## src/rtl/pipe_skid16.sv

```systemverilog
// Valid/ready pipeline stage with a 2-entry skid buffer; outputs decode from registered state only.
// Optional synchronous flush port enabled by defining PIPE_SKID16_FLUSH_EN.
module pipe_skid16 #(
  parameter int WIDTH = 16
) (
  input  logic             clk,
  input  logic             nClear,
`ifdef PIPE_SKID16_FLUSH_EN
  input  logic             flush,
`endif
  input  logic             in_valid,
  input  logic [WIDTH-1:0] in_data,
  output logic             in_ready,
  output logic             out_valid,
  output logic [WIDTH-1:0] out_data,
  input  logic             out_ready,
  output logic [1:0]       count
);

  // state | meaning
  // EMPTY | no word held, main is stale
  // ONE   | head word in main, skid unused
  // TWO   | head in main, next word in skid, upstream stalled
  typedef enum logic [1:0] {
    EMPTY = 2'd0,
    ONE   = 2'd1,
    TWO   = 2'd2
  } state_t;

  state_t           state_q, state_d;
  logic [WIDTH-1:0] main_q, main_d;
  logic [WIDTH-1:0] skid_q, skid_d;
  logic             in_fire, out_fire;

  assign out_valid = (state_q != EMPTY);
  assign in_ready  = (state_q != TWO);
  assign out_data  = main_q;
  assign in_fire   = in_valid & in_ready;
  assign out_fire  = out_valid & out_ready;

  always_comb begin
    case (state_q)
      EMPTY:   count = 2'd0;
      ONE:     count = 2'd1;
      TWO:     count = 2'd2;
      default: count = 2'd0;
    endcase
  end

  always_comb begin
    state_d = state_q;
    main_d  = main_q;
    skid_d  = skid_q;
    case (state_q)
      EMPTY: begin
        if (in_fire) begin
          state_d = ONE;
          main_d  = in_data;
        end
      end
      ONE: begin
        if (in_fire && out_fire) begin
          main_d = in_data;
        end else if (in_fire) begin
          state_d = TWO;
          skid_d  = in_data;
        end else if (out_fire) begin
          state_d = EMPTY;
        end
      end
      TWO: begin
        if (out_fire) begin
          state_d = ONE;
          main_d  = skid_q;
        end
      end
      default: state_d = EMPTY;
    endcase
`ifdef PIPE_SKID16_FLUSH_EN
    // Flush drops any handshake of this cycle but leaves storage untouched.
    if (flush) begin
      state_d = EMPTY;
      main_d  = main_q;
      skid_d  = skid_q;
    end
`endif
  end

  always_ff @(posedge clk) begin
    if (!nClear) begin
      state_q <= EMPTY;
      main_q  <= '0;
      skid_q  <= '0;
    end else begin
      state_q <= state_d;
      main_q  <= main_d;
      skid_q  <= skid_d;
    end
  end

endmodule

```

## config.mk

```make
export PLATFORM = ihp-sg13g2
export DESIGN_NAME = pipe_skid16
export DESIGN_NICKNAME = d
export VERILOG_FILES = /design/src/rtl/pipe_skid16.sv
export SDC_FILE = /design/constraint.sdc
export NUM_CORES = 1
export LEC_CHECK = 0
export CAP_MARGIN = 5
export CORE_ASPECT_RATIO = 1.25
export CORE_MARGIN = 35
export CORE_UTILIZATION = 60
export CTS_CLUSTER_DIAMETER = 30
export DETAILED_ROUTE_END_ITERATION = 8
export DONT_BUFFER_PORTS = 1
export GPL_TIMING_DRIVEN = 1
export PLACE_DENSITY_LB_ADDON = 0.2
export SLEW_MARGIN = 25
export SYNTH_ARGS = -nofsm -noshare
export SYNTH_HDL_FRONTEND = slang
export SYNTH_SLANG_ARGS = --single-unit
```

## constraint.sdc

```tcl
create_clock -name clk -period 1.1 [get_ports clk]
set_input_delay 0.055 -clock clk [delete_from_list [all_inputs] [get_ports clk]]
set_output_delay 0.055 -clock clk [all_outputs]
set_load 0.02 [all_outputs]
```

## ihp-sg13g2_excerpts/config.mk

```make
# From ihp-sg13g2/config.mk (excerpt)
# The design's config.mk overrides what is set with ?=.
export DONT_USE_CELLS += \
sg13g2_lgcp_1 \
sg13g2_sighold \
sg13g2_slgcp_1 \
sg13g2_dfrbp_2
export CORE_MARGIN ?= 17.5
export PLACE_DENSITY ?= 0.65
export MIN_ROUTING_LAYER    ?= Metal2
export MAX_ROUTING_LAYER    ?= Metal5
```

## ihp-sg13g2_excerpts/tech.lef

```lef
# From ihp-sg13g2/lef/sg13g2_tech.lef (excerpt)
LAYER Metal2
  TYPE ROUTING ;
  DIRECTION VERTICAL ;
  PITCH 0.48 ;
  WIDTH 0.20 ;
END Metal2
LAYER Metal3
  TYPE ROUTING ;
  DIRECTION HORIZONTAL ;
  PITCH 0.42 ;
  WIDTH 0.20 ;
END Metal3
LAYER Metal4
  TYPE ROUTING ;
  DIRECTION VERTICAL ;
  PITCH 0.48 ;
  WIDTH 0.20 ;
END Metal4
LAYER Metal5
  TYPE ROUTING ;
  DIRECTION HORIZONTAL ;
  PITCH 0.42 ;
  WIDTH 0.20 ;
END Metal5
# From ihp-sg13g2/lef/sg13g2_stdcell.lef (excerpt)
SITE CoreSite
  CLASS CORE ;
  SIZE 0.48 BY 3.78 ;
END CoreSite
```

## ihp-sg13g2_excerpts/setRC.tcl

```tcl
# From ihp-sg13g2/setRC.tcl (excerpt)
# kohm/um and pF/um, for estimates until the routed wires are extracted.
set_layer_rc -layer Metal2 -resistance 2.53519E-03 -capacitance 1.69121E-04
set_layer_rc -layer Metal3 -resistance 1.54329E-03 -capacitance 1.82832E-04
set_layer_rc -layer Metal4 -resistance 6.31424E-04 -capacitance 1.66454E-04
set_layer_rc -layer Metal5 -resistance 6.84051E-04 -capacitance 8.57431E-05
set_wire_rc -signal -resistance 2.07259E-03 -capacitance 1.73072E-04
set_wire_rc -clock -resistance 2.48603E-03 -capacitance 1.44812E-04
```

## ihp-sg13g2_excerpts/cells.lib

```liberty
/* Parts of the Liberty data used for synthesis and timing (excerpt, values as in the source).
   Cells: for some kinds of gate, the type with the most instances after synthesis. Some cells of
   the worst setup path after synthesis are included. Delay tables are given for some arcs of that
   path. Further tables are examples, with their first few index points only. Other cells,
   attributes and tables are omitted. */
/* ihp-sg13g2/lib/sg13g2_stdcell_typ_1p20V_25C.lib */
library (sg13g2_stdcell_typ_1p20V_25C) {
  delay_model : table_lookup;
  capacitive_load_unit (1,pf);
  leakage_power_unit : "1pW";
  time_unit : "1ns";
  voltage_unit : "1V";
  nom_temperature : 25;
  nom_voltage : 1.2;
  operating_conditions (sg13g2_stdcell_typ_1p20V_25C) {
    process : 1;
    temperature : 25;
    voltage : 1.2;
  }
  lu_table_template (TIMING_DELAY_7x7ds1) {
    variable_1 : input_net_transition;
    variable_2 : total_output_net_capacitance;
  }
  power_lut_template (passive_POWER_7x1ds1) {
    variable_1 : input_transition_time;
  }
  cell (sg13g2_and2_1) {
    area : 9.072;
    cell_leakage_power : 137.61;
    pin (X) {
      direction : "output";
      function : "(A*B)";
    }
    pin (A) {
      direction : "input";
      capacitance : 0.00254256;
      rise_capacitance : 0.00254437;
      fall_capacitance : 0.00254074;
    }
    pin (B) {
      direction : "input";
      capacitance : 0.00253612;
      rise_capacitance : 0.0025895;
      fall_capacitance : 0.00248274;
    }
  }
  cell (sg13g2_buf_4) {
    area : 14.5152;
    pin (X) {
      direction : "output";
      function : "A";
      timing () {
        related_pin : "A";
        timing_sense : positive_unate;
        timing_type : combinational;
        cell_rise (TIMING_DELAY_7x7ds1) {
          index_1 ("0.0186, 0.0966, 0.174, 0.3294, 0.6408, 1.263, 2.5074");
          index_2 ("0.001, 0.0936, 0.156, 0.2592, 0.432, 0.72, 1.2");
          values ( \
            "0.0708627, 0.146472, 0.190494, 0.262318, 0.382614, 0.582578, 0.915767", \
            "0.112562, 0.189354, 0.233147, 0.305124, 0.425221, 0.625319, 0.958699", \
            "0.142069, 0.221334, 0.264958, 0.336668, 0.456993, 0.657009, 0.989728", \
            "0.186016, 0.270647, 0.313167, 0.384914, 0.504516, 0.704125, 1.03711", \
            "0.250398, 0.343617, 0.387176, 0.458528, 0.576566, 0.774763, 1.10751", \
            "0.343592, 0.452729, 0.497676, 0.567669, 0.685707, 0.882699, 1.21466", \
            "0.476174, 0.609273, 0.659483, 0.731131, 0.84833, 1.04444, 1.3752" \
          );
        }
      }
    }
    pin (A) {
      direction : "input";
      capacitance : 0.00370215;
      rise_capacitance : 0.0038592;
      fall_capacitance : 0.00354511;
    }
  }
  cell (sg13g2_dfrbpq_1) {
    area : 48.9888;
    cell_leakage_power : 510.516;
    pin (Q) {
      direction : "output";
      function : "IQ";
    }
    pin (CLK) {
      direction : "input";
      capacitance : 0.00276968;
      rise_capacitance : 0.00296935;
      fall_capacitance : 0.00253673;
      internal_power () {
        rise_power (passive_POWER_7x1ds1) {
          index_1 ("0.0186, 0.0966, 0.174");
          values ( \
            "0.0110468, 0.0106605, 0.0106869" \
          );
        }
      }
    }
    pin (D) {
      direction : "input";
      capacitance : 0.00141962;
      rise_capacitance : 0.00140953;
      fall_capacitance : 0.00142972;
    }
    pin (RESET_B) {
      direction : "input";
      capacitance : 0.00508666;
      rise_capacitance : 0.00509659;
      fall_capacitance : 0.00507838;
    }
    ff (IQ,IQN) {
      clear : "RESET_B'";
      clocked_on : "CLK";
      next_state : "D";
    }
  }
  cell (sg13g2_mux2_1) {
    area : 18.144;
    cell_leakage_power : 246.339;
    pin (X) {
      direction : "output";
      function : "(!S*A0)+(S*A1)";
      timing () {
        related_pin : "A0";
        timing_sense : positive_unate;
        timing_type : combinational;
        cell_fall (TIMING_DELAY_7x7ds1) {
          index_1 ("0.0186, 0.0966, 0.174, 0.3294, 0.6408, 1.263, 2.5074");
          index_2 ("0.001, 0.0234, 0.039, 0.0648, 0.108, 0.18, 0.3");
          values ( \
            "0.0971854, 0.171616, 0.209093, 0.267538, 0.363944, 0.523848, 0.790087", \
            "0.128783, 0.204304, 0.241968, 0.300432, 0.396833, 0.557041, 0.823281", \
            "0.152721, 0.23051, 0.268471, 0.327405, 0.423886, 0.583899, 0.850116", \
            "0.188436, 0.271403, 0.310242, 0.369712, 0.466601, 0.626813, 0.893201", \
            "0.238917, 0.332161, 0.371955, 0.432103, 0.529344, 0.689808, 0.956511", \
            "0.307178, 0.415934, 0.45792, 0.520382, 0.617178, 0.778138, 1.04525", \
            "0.401057, 0.532151, 0.580746, 0.646987, 0.747363, 0.908586, 1.17439" \
          );
        }
      }
    }
    pin (A0) {
      direction : "input";
      capacitance : 0.00278055;
      rise_capacitance : 0.00282301;
      fall_capacitance : 0.00273808;
    }
    pin (A1) {
      direction : "input";
      capacitance : 0.00288461;
      rise_capacitance : 0.0029269;
      fall_capacitance : 0.00284232;
    }
    pin (S) {
      direction : "input";
      capacitance : 0.00505031;
      rise_capacitance : 0.00509659;
      fall_capacitance : 0.00500403;
    }
  }
  cell (sg13g2_nand2b_1) {
    area : 9.072;
    cell_leakage_power : 128.618;
    pin (Y) {
      direction : "output";
      function : "!(!A_N*B)";
      timing () {
        related_pin : "A_N";
        timing_sense : positive_unate;
        timing_type : combinational;
        cell_rise (TIMING_DELAY_7x7ds1) {
          index_1 ("0.0186, 0.0966, 0.174, 0.3294, 0.6408, 1.263, 2.5074");
          index_2 ("0.001, 0.0234, 0.039, 0.0648, 0.108, 0.18, 0.3");
          values ( \
            "0.0520899, 0.117563, 0.161084, 0.23316, 0.35317, 0.5536, 0.887144", \
            "0.0854411, 0.151485, 0.195193, 0.267197, 0.387421, 0.587662, 0.921631", \
            "0.106475, 0.173123, 0.216762, 0.288729, 0.409, 0.609352, 0.943071", \
            "0.136113, 0.205001, 0.248552, 0.320037, 0.440378, 0.640785, 0.97438", \
            "0.176159, 0.251246, 0.294552, 0.365985, 0.48575, 0.68581, 1.01954", \
            "0.230913, 0.318409, 0.361631, 0.432675, 0.552261, 0.75204, 1.08467", \
            "0.301708, 0.409804, 0.456663, 0.529058, 0.649462, 0.848381, 1.18183" \
          );
        }
      }
    }
    pin (A_N) {
      direction : "input";
      capacitance : 0.00224218;
      rise_capacitance : 0.0022721;
      fall_capacitance : 0.00221226;
    }
    pin (B) {
      direction : "input";
      capacitance : 0.00302537;
      rise_capacitance : 0.00314371;
      fall_capacitance : 0.00290704;
    }
  }
  cell (sg13g2_nor2b_1) {
    area : 9.072;
    cell_leakage_power : 130.258;
    pin (Y) {
      direction : "output";
      function : "!(A+!B_N)";
    }
    pin (A) {
      direction : "input";
      capacitance : 0.00292348;
      rise_capacitance : 0.00299738;
      fall_capacitance : 0.00284958;
    }
    pin (B_N) {
      direction : "input";
      capacitance : 0.00226593;
      rise_capacitance : 0.00229613;
      fall_capacitance : 0.00223574;
    }
  }
}
```

* After elaboration in Yosys (flattened, before gate mapping)
Index checks and enable logic that the tools add are counted.
** Operators by class
- Equality and inequality tests :: 8
- Muxes and demuxes :: 11
- Bitwise gates (word level) :: 3
- Reductions and logical operators :: 7
** Operators by type and width (count)
- two-way mux 16 bit :: 3
- one-hot mux 16 bit (3 select lines) :: 1
- two-way mux 2 bit :: 5
- != test 2 bit (second input constant) :: 5
- AND reduction 4 bit :: 2
- one-hot mux 2 bit (3 select lines) :: 1
- one-hot mux 2 bit (2 select lines) :: 1
- != test 3 bit (second input constant) :: 1
- AND reduction 3 bit :: 1
- nonzero test 3 bit :: 1
- bitwise AND 1 bit :: 2
- equality test 2 x 1 -> 1 bit (second input constant) :: 1
- equality test 2 bit (second input constant) :: 1
- zero test 2 bit :: 1
- nonzero test 2 bit :: 1
- logical AND 1 bit :: 1
- inverter 1 bit :: 1
** Word-level totals
- Flip-flop bits (word level) :: 34
- Input port bits :: 20
- Output and inout port bits :: 20
- Logic and storage cells :: 32

* Depth between registers and ports, before layout
- Word-level depth :: 6
- Gate-level depth with buffers :: 6
- Gate-level depth less buffers :: 4

* Least setup slack after synthesis
OpenSTA, ideal clock, no wires.
- Kind :: reg2reg
- Start :: register state_q[0]
- End :: register main_q[2], in the netlist out_data[2]
- Setup time :: 0.117 ns
- Arrival :: 0.884 ns
- Data required time :: 0.983 ns
- Setup slack :: 0.099 ns
- Cell stages (with the launch flop) :: 7
- Buffers on the path :: 2
- Period minus slack after synthesis :: 1.001 ns
- Cells stage by stage :: dfrbpq_1 nand2b_1 buf_4 buf_4 mux2_1 mux2_1 and2_1
** Between the ends
- Longest elaborated chain between the ends :: 5
- Elaborated cells between the ends (all ways) :: 14
- Classes of those cells :: eq/ne (6); mux (1); bitwise (2); reduce/logical (5)
** Ends and longest elaborated chain
- start, declared :: RTL line 30 : state_t state_q, state_d;
- start signal, assigned :: RTL line 95 : state_q <= state_d;
- != test 2 bit * :: RTL line 36 : assign in_ready = (state_q != TWO);
- via in_ready :: RTL line 13 : output logic in_ready,
- bitwise AND 1 bit * :: RTL line 38 : assign in_fire = in_valid & in_ready;
- logical AND 1 bit :: RTL line 62 : if (in_fire && out_fire) begin
- != test 2 bit (no line)
- AND reduction 4 bit (no line) *
- end signal, assigned :: RTL line 96 : main_q <= main_d;
- end, declared :: RTL line 31 : logic [WIDTH-1:0] main_q, main_d;
The timed path passes the listed nets; every way through them passes the cells marked *.
A chain may end at the register's enable or synchronous reset.

* Worst setup path in the final report
- Start :: register state_q[0]
- End :: register skid_q[4]
** Between the ends
- Longest elaborated chain between the ends :: 5
- Elaborated cells between the ends (all ways) :: 8
- Classes of those cells :: eq/ne (2); bitwise (3); reduce/logical (3)
** Ends and longest elaborated chain
- != test 2 bit / nonzero test 2 bit (equally long branches) :: RTL line 36, 35
- bitwise AND 1 bit, on equally long branches :: RTL line 38, 39
- logical AND 1 bit :: RTL line 62
- inverter 1 bit (no line)
- AND reduction 3 bit (no line) *
- end signal, assigned :: RTL line 97 : skid_q <= skid_d;
- end, declared :: RTL line 32 : logic [WIDTH-1:0] skid_q, skid_d;
Every way passes the cells marked *; elsewhere a longest branch is shown, timed or not.

* The excerpt's cells in the synthesized netlist
** Instances and area
- mux2_1 :: count 42, area 762.0 um^2
- dfrbpq_1 :: count 34, area 1665.6 um^2
- and2_1 :: count 32, area 290.3 um^2
- nand2b_1 :: count 3, area 27.2 um^2
- nor2b_1 :: count 3, area 27.2 um^2
- buf_4 :: count 2, area 29.0 um^2
- types not in the excerpt (14) :: count 27, area 328.3 um^2
- total :: count 143, area 3129.8 um^2

* Worst setup path after synthesis, arc by arc
OpenSTA, ideal clock, no wires.
** Start of the path
- Kind :: reg2reg
- Launch clock arrival :: 0.0000 ns
** Arc by arc
- dfrbpq_1 :: pins CLK to Q, edge in and out rise to rise, slew at the input 0.0000 ns, load capacitance 0.0144 pF, arc delay 0.1863 ns, output arrival 0.1863 ns
- nand2b_1 :: pins A_N to Y, edge in and out rise to rise, slew at the input 0.0686 ns, load capacitance 0.0039 pF, arc delay 0.0819 ns, output arrival 0.2682 ns
- buf_4 :: pins A to X, edge in and out rise to rise, slew at the input 0.0400 ns, load capacitance 0.0497 pF, arc delay 0.1223 ns, output arrival 0.3905 ns
- buf_4 :: pins A to X, edge in and out rise to rise, slew at the input 0.0659 ns, load capacitance 0.0616 pF, arc delay 0.1461 ns, output arrival 0.5366 ns
- mux2_1 :: pins S to X, edge in and out rise to fall, slew at the input 0.0775 ns, load capacitance 0.0027 pF, arc delay 0.1690 ns, output arrival 0.7055 ns
- mux2_1 :: pins A0 to X, edge in and out fall to fall, slew at the input 0.0345 ns, load capacitance 0.0025 pF, arc delay 0.1086 ns, output arrival 0.8141 ns
- and2_1 :: pins B to X, edge in and out fall to fall, slew at the input 0.0351 ns, load capacitance 0.0014 pF, arc delay 0.0701 ns, output arrival 0.8842 ns
** At the end point
- Arrival :: 0.8842 ns
- Data required time :: 0.9829 ns
- Setup slack :: 0.0987 ns

==> flow_summary.ini <==
[routing]
drt_iter0_drc = 68
dr_wl_metal4_um = 60
remaining_drc_errors = 0
drt-metal2-wl_mm = 3.071
dr_total_vias = 1051
wl_per_cell_um = 28.79
routed_wirelength_mm = 5.730
viasPerCell = 5.281
drt-pass1-iter-count = 4
ant_nets = 0
route.metal3.wl_mm = 2.598

[worst_setup_path]
worst-endpoint-required_ns = 1.21
arrival_ns = 1.13
crit_start = state_q[0]
criticalPathCategory = flip-flop to flip-flop
rr_worst_depth = 5
critPathMaxFanout = 5
start_kind = flip-flop
r2r_start = state_q[0]
r2r_end = skid_q[4]
regToRegSetupSlack_ns = 0.07
end_kind = flip-flop

[floorplanning]
rows = 20
die_width_um = 134.6
coreArea_um2 = 4863
fp.dieH_um = 150.8
dieArea_um2 = 20290
io-pin-count = 40
start_util = 0.6437
taps = 0

[clocking]
clock_latency_ns = 0.21
clock_path_buffers = 2
clk_pin_slew_ns = 0.04
tritoncts = done
cts_sinks = 34
root_buffer = buf_4
cts_setup_buffers = 0
cts_buffers = 9
htreeDepth = 3

[yosys]
yosys.area.top_type_share = 0.5322
ys_seq_area_frac = 0.5322
ys_top_cells_by_area = dfrbpq_1 53%, mux2_1 24%, and2_1 9.3%
netlist_instances = 143
netlist_area_um2 = 3130
yosys.area.top_type = dfrbpq_1
ys_ff_latch = 34
avgSynthCellArea_um2 = 21.89
synth_cell_type_count = 20
ys_warn_count = 1

[hold_path]
hold_path_class = primary input to flip-flop
holdPathStages = 3
hp-start = in_valid
whs_endpoint = state_q[0]

[grt]
antenna_found_initial = 0
grt_max_degree = 35
grt_pass1_vias = 1135
grt_pass1_wl_mm = 8.395
globalRouteTotalUtil = 0.03907
grt-ovfl-total = 0

[sta]
fmax_ghz = 0.9745
post-route-period-util = 0.9329
rsz0062_at_grt = no
slew_viol_final = 0
holdWs_ns = 0.03279
setup_tns_ns = 0
relSlewSlack = 0.9021
setup_viol = 0
hold_viol_final = 0
tightest_slew_ns = 0.2455
min_period_ns = 1.026
drv_fanout = 0
skew_ns = 0.004128

[layout]
design_area_um2 = 3616
layout.nets = 215
post-route-util = 0.7437
num_antenna_cells = 0
area_delta_synth_final_pct = 15.54
drive_gt1_frac = 0.1206

[pwr]
p_total_mw = 2.612
power_density_nw_per_um2 = 722.4
ir_drop_v = 0.003986
p_leak_nw = 100.2

[job]
max_cap_viol_count = 0

[place]
placed_cell_area_um2 = 3357
finalWeightedCongestion = 0.5280
hpwlAfterDp_mm = 4.483
portBuffers = 0

[outcome]
outcome = complete, no violations
## power by group
part	internal, mW	total (mW)	switching, mW
clock network	0.316	0.600	0.284
logic	0.130	0.219	0.0886
registers	1.74	1.79	0.0507
## metrics by stage
stage                     setup WS (ns)  cells
final                           0.07383    199
after global placement          0.08953    176
after CTS                       0.02877    194
after floorplan                 0.09866    176
after global routing           0.004438    199
after detailed placement        0.04240    176
## cell usage after synthesis
cell type	count
nor2b_1	3
mux2_1	42
buf_1	3
o21ai_1	1
buf_8	2
inv_1	3
buf_2	2
a22oi_1	2
a21o_1	1
tiehi	1
nand2b_1	3
mux2_2	6
buf_4	2
nand2_1	2
nor2_2	1
nor2_1	1
dfrbpq_1	34
nand3b_1	1
and2_1	32
a21oi_1	1
## layer usage
| metal | global-route usage | up-vias | part of all wire |
|---|---|---|---|
| Metal5 | 0 | - | 0 |
| Metal4 | 0 | 0 | 0.010 |
| Metal3 | 0.06318 | 16 | 0.45 |
| Metal2 | 0.09676 | 452 | 0.54 |
| Metal1 | - | 583 | - |
## worst max path at each step
stage / endpoint / slack [ns] / depth (start not counted)
after global routing: out_data[12] / 0.004 / 6
after floorplan: out_data[2] / 0.1 / 6
after CTS: out_data[4] / 0.03 / 5
after detailed placement: out_data[4] / 0.04 / 5
after global placement: out_data[2] / 0.09 / 5
final: skid_q[4] / 0.07 / 5
## registers in the layout, summed over array words and instances, names as in the netlist
register	cells
out_data	16
skid_q	16
state_q	2
## worst max-delay path, stage by stage (launching register included)
cell	delay (ns)
dfrbpq_1	0.23
nand3b_1	0.14
nor2_2	0.12
buf_1	0.16
mux2_1	0.19
and2_1	0.08
## cell families after synthesis
| kind of cell | Yosys count | synth area share |
|---|---|---|
| AO/OA/AOI/OAI | 5 | 0.01679 |
| flip-flops | 34 | 0.5322 |
| multiplexers | 48 | 0.2817 |
| AND/OR/NAND/NOR | 43 | 0.1246 |
| other | 1 | 0.002319 |
| buffers and inverters | 12 | 0.04232 |
## layout make-up
cell class / count / area, µm²
Timing Repair Buffer: 17 / 192.3
Fill cell: 211 / 1246
Multi-Input combinational cell: 96 / 1330
Inverter: 3 / 16.33
Tie cell: 34 / 246.8
Sequential cell: 34 / 1667
Clock inverter: 6 / 32.66
Clock buffer: 9 / 130.6
## placed cells by master (no fill, tap or decap), drive strengths merged
cell	n
and2	32
nor2	2
nand2b	3
nand2	2
a21oi	1
buf	23
o21ai	1
a22oi	2
inv	9
nand3b	1
tiehi	34
mux2	48
a21o	1
nor2b	3
dfrbpq	34
dlygate4sd3	3
## repair_timing
item / in CTS / in global routing
setup endpoints to repair: 0 / 23
hold buffers: 3 / 0
gates resized for setup: 0 / 4
hold endpoints to repair: 34 / 0
Power figures use the tool's default switching activity.
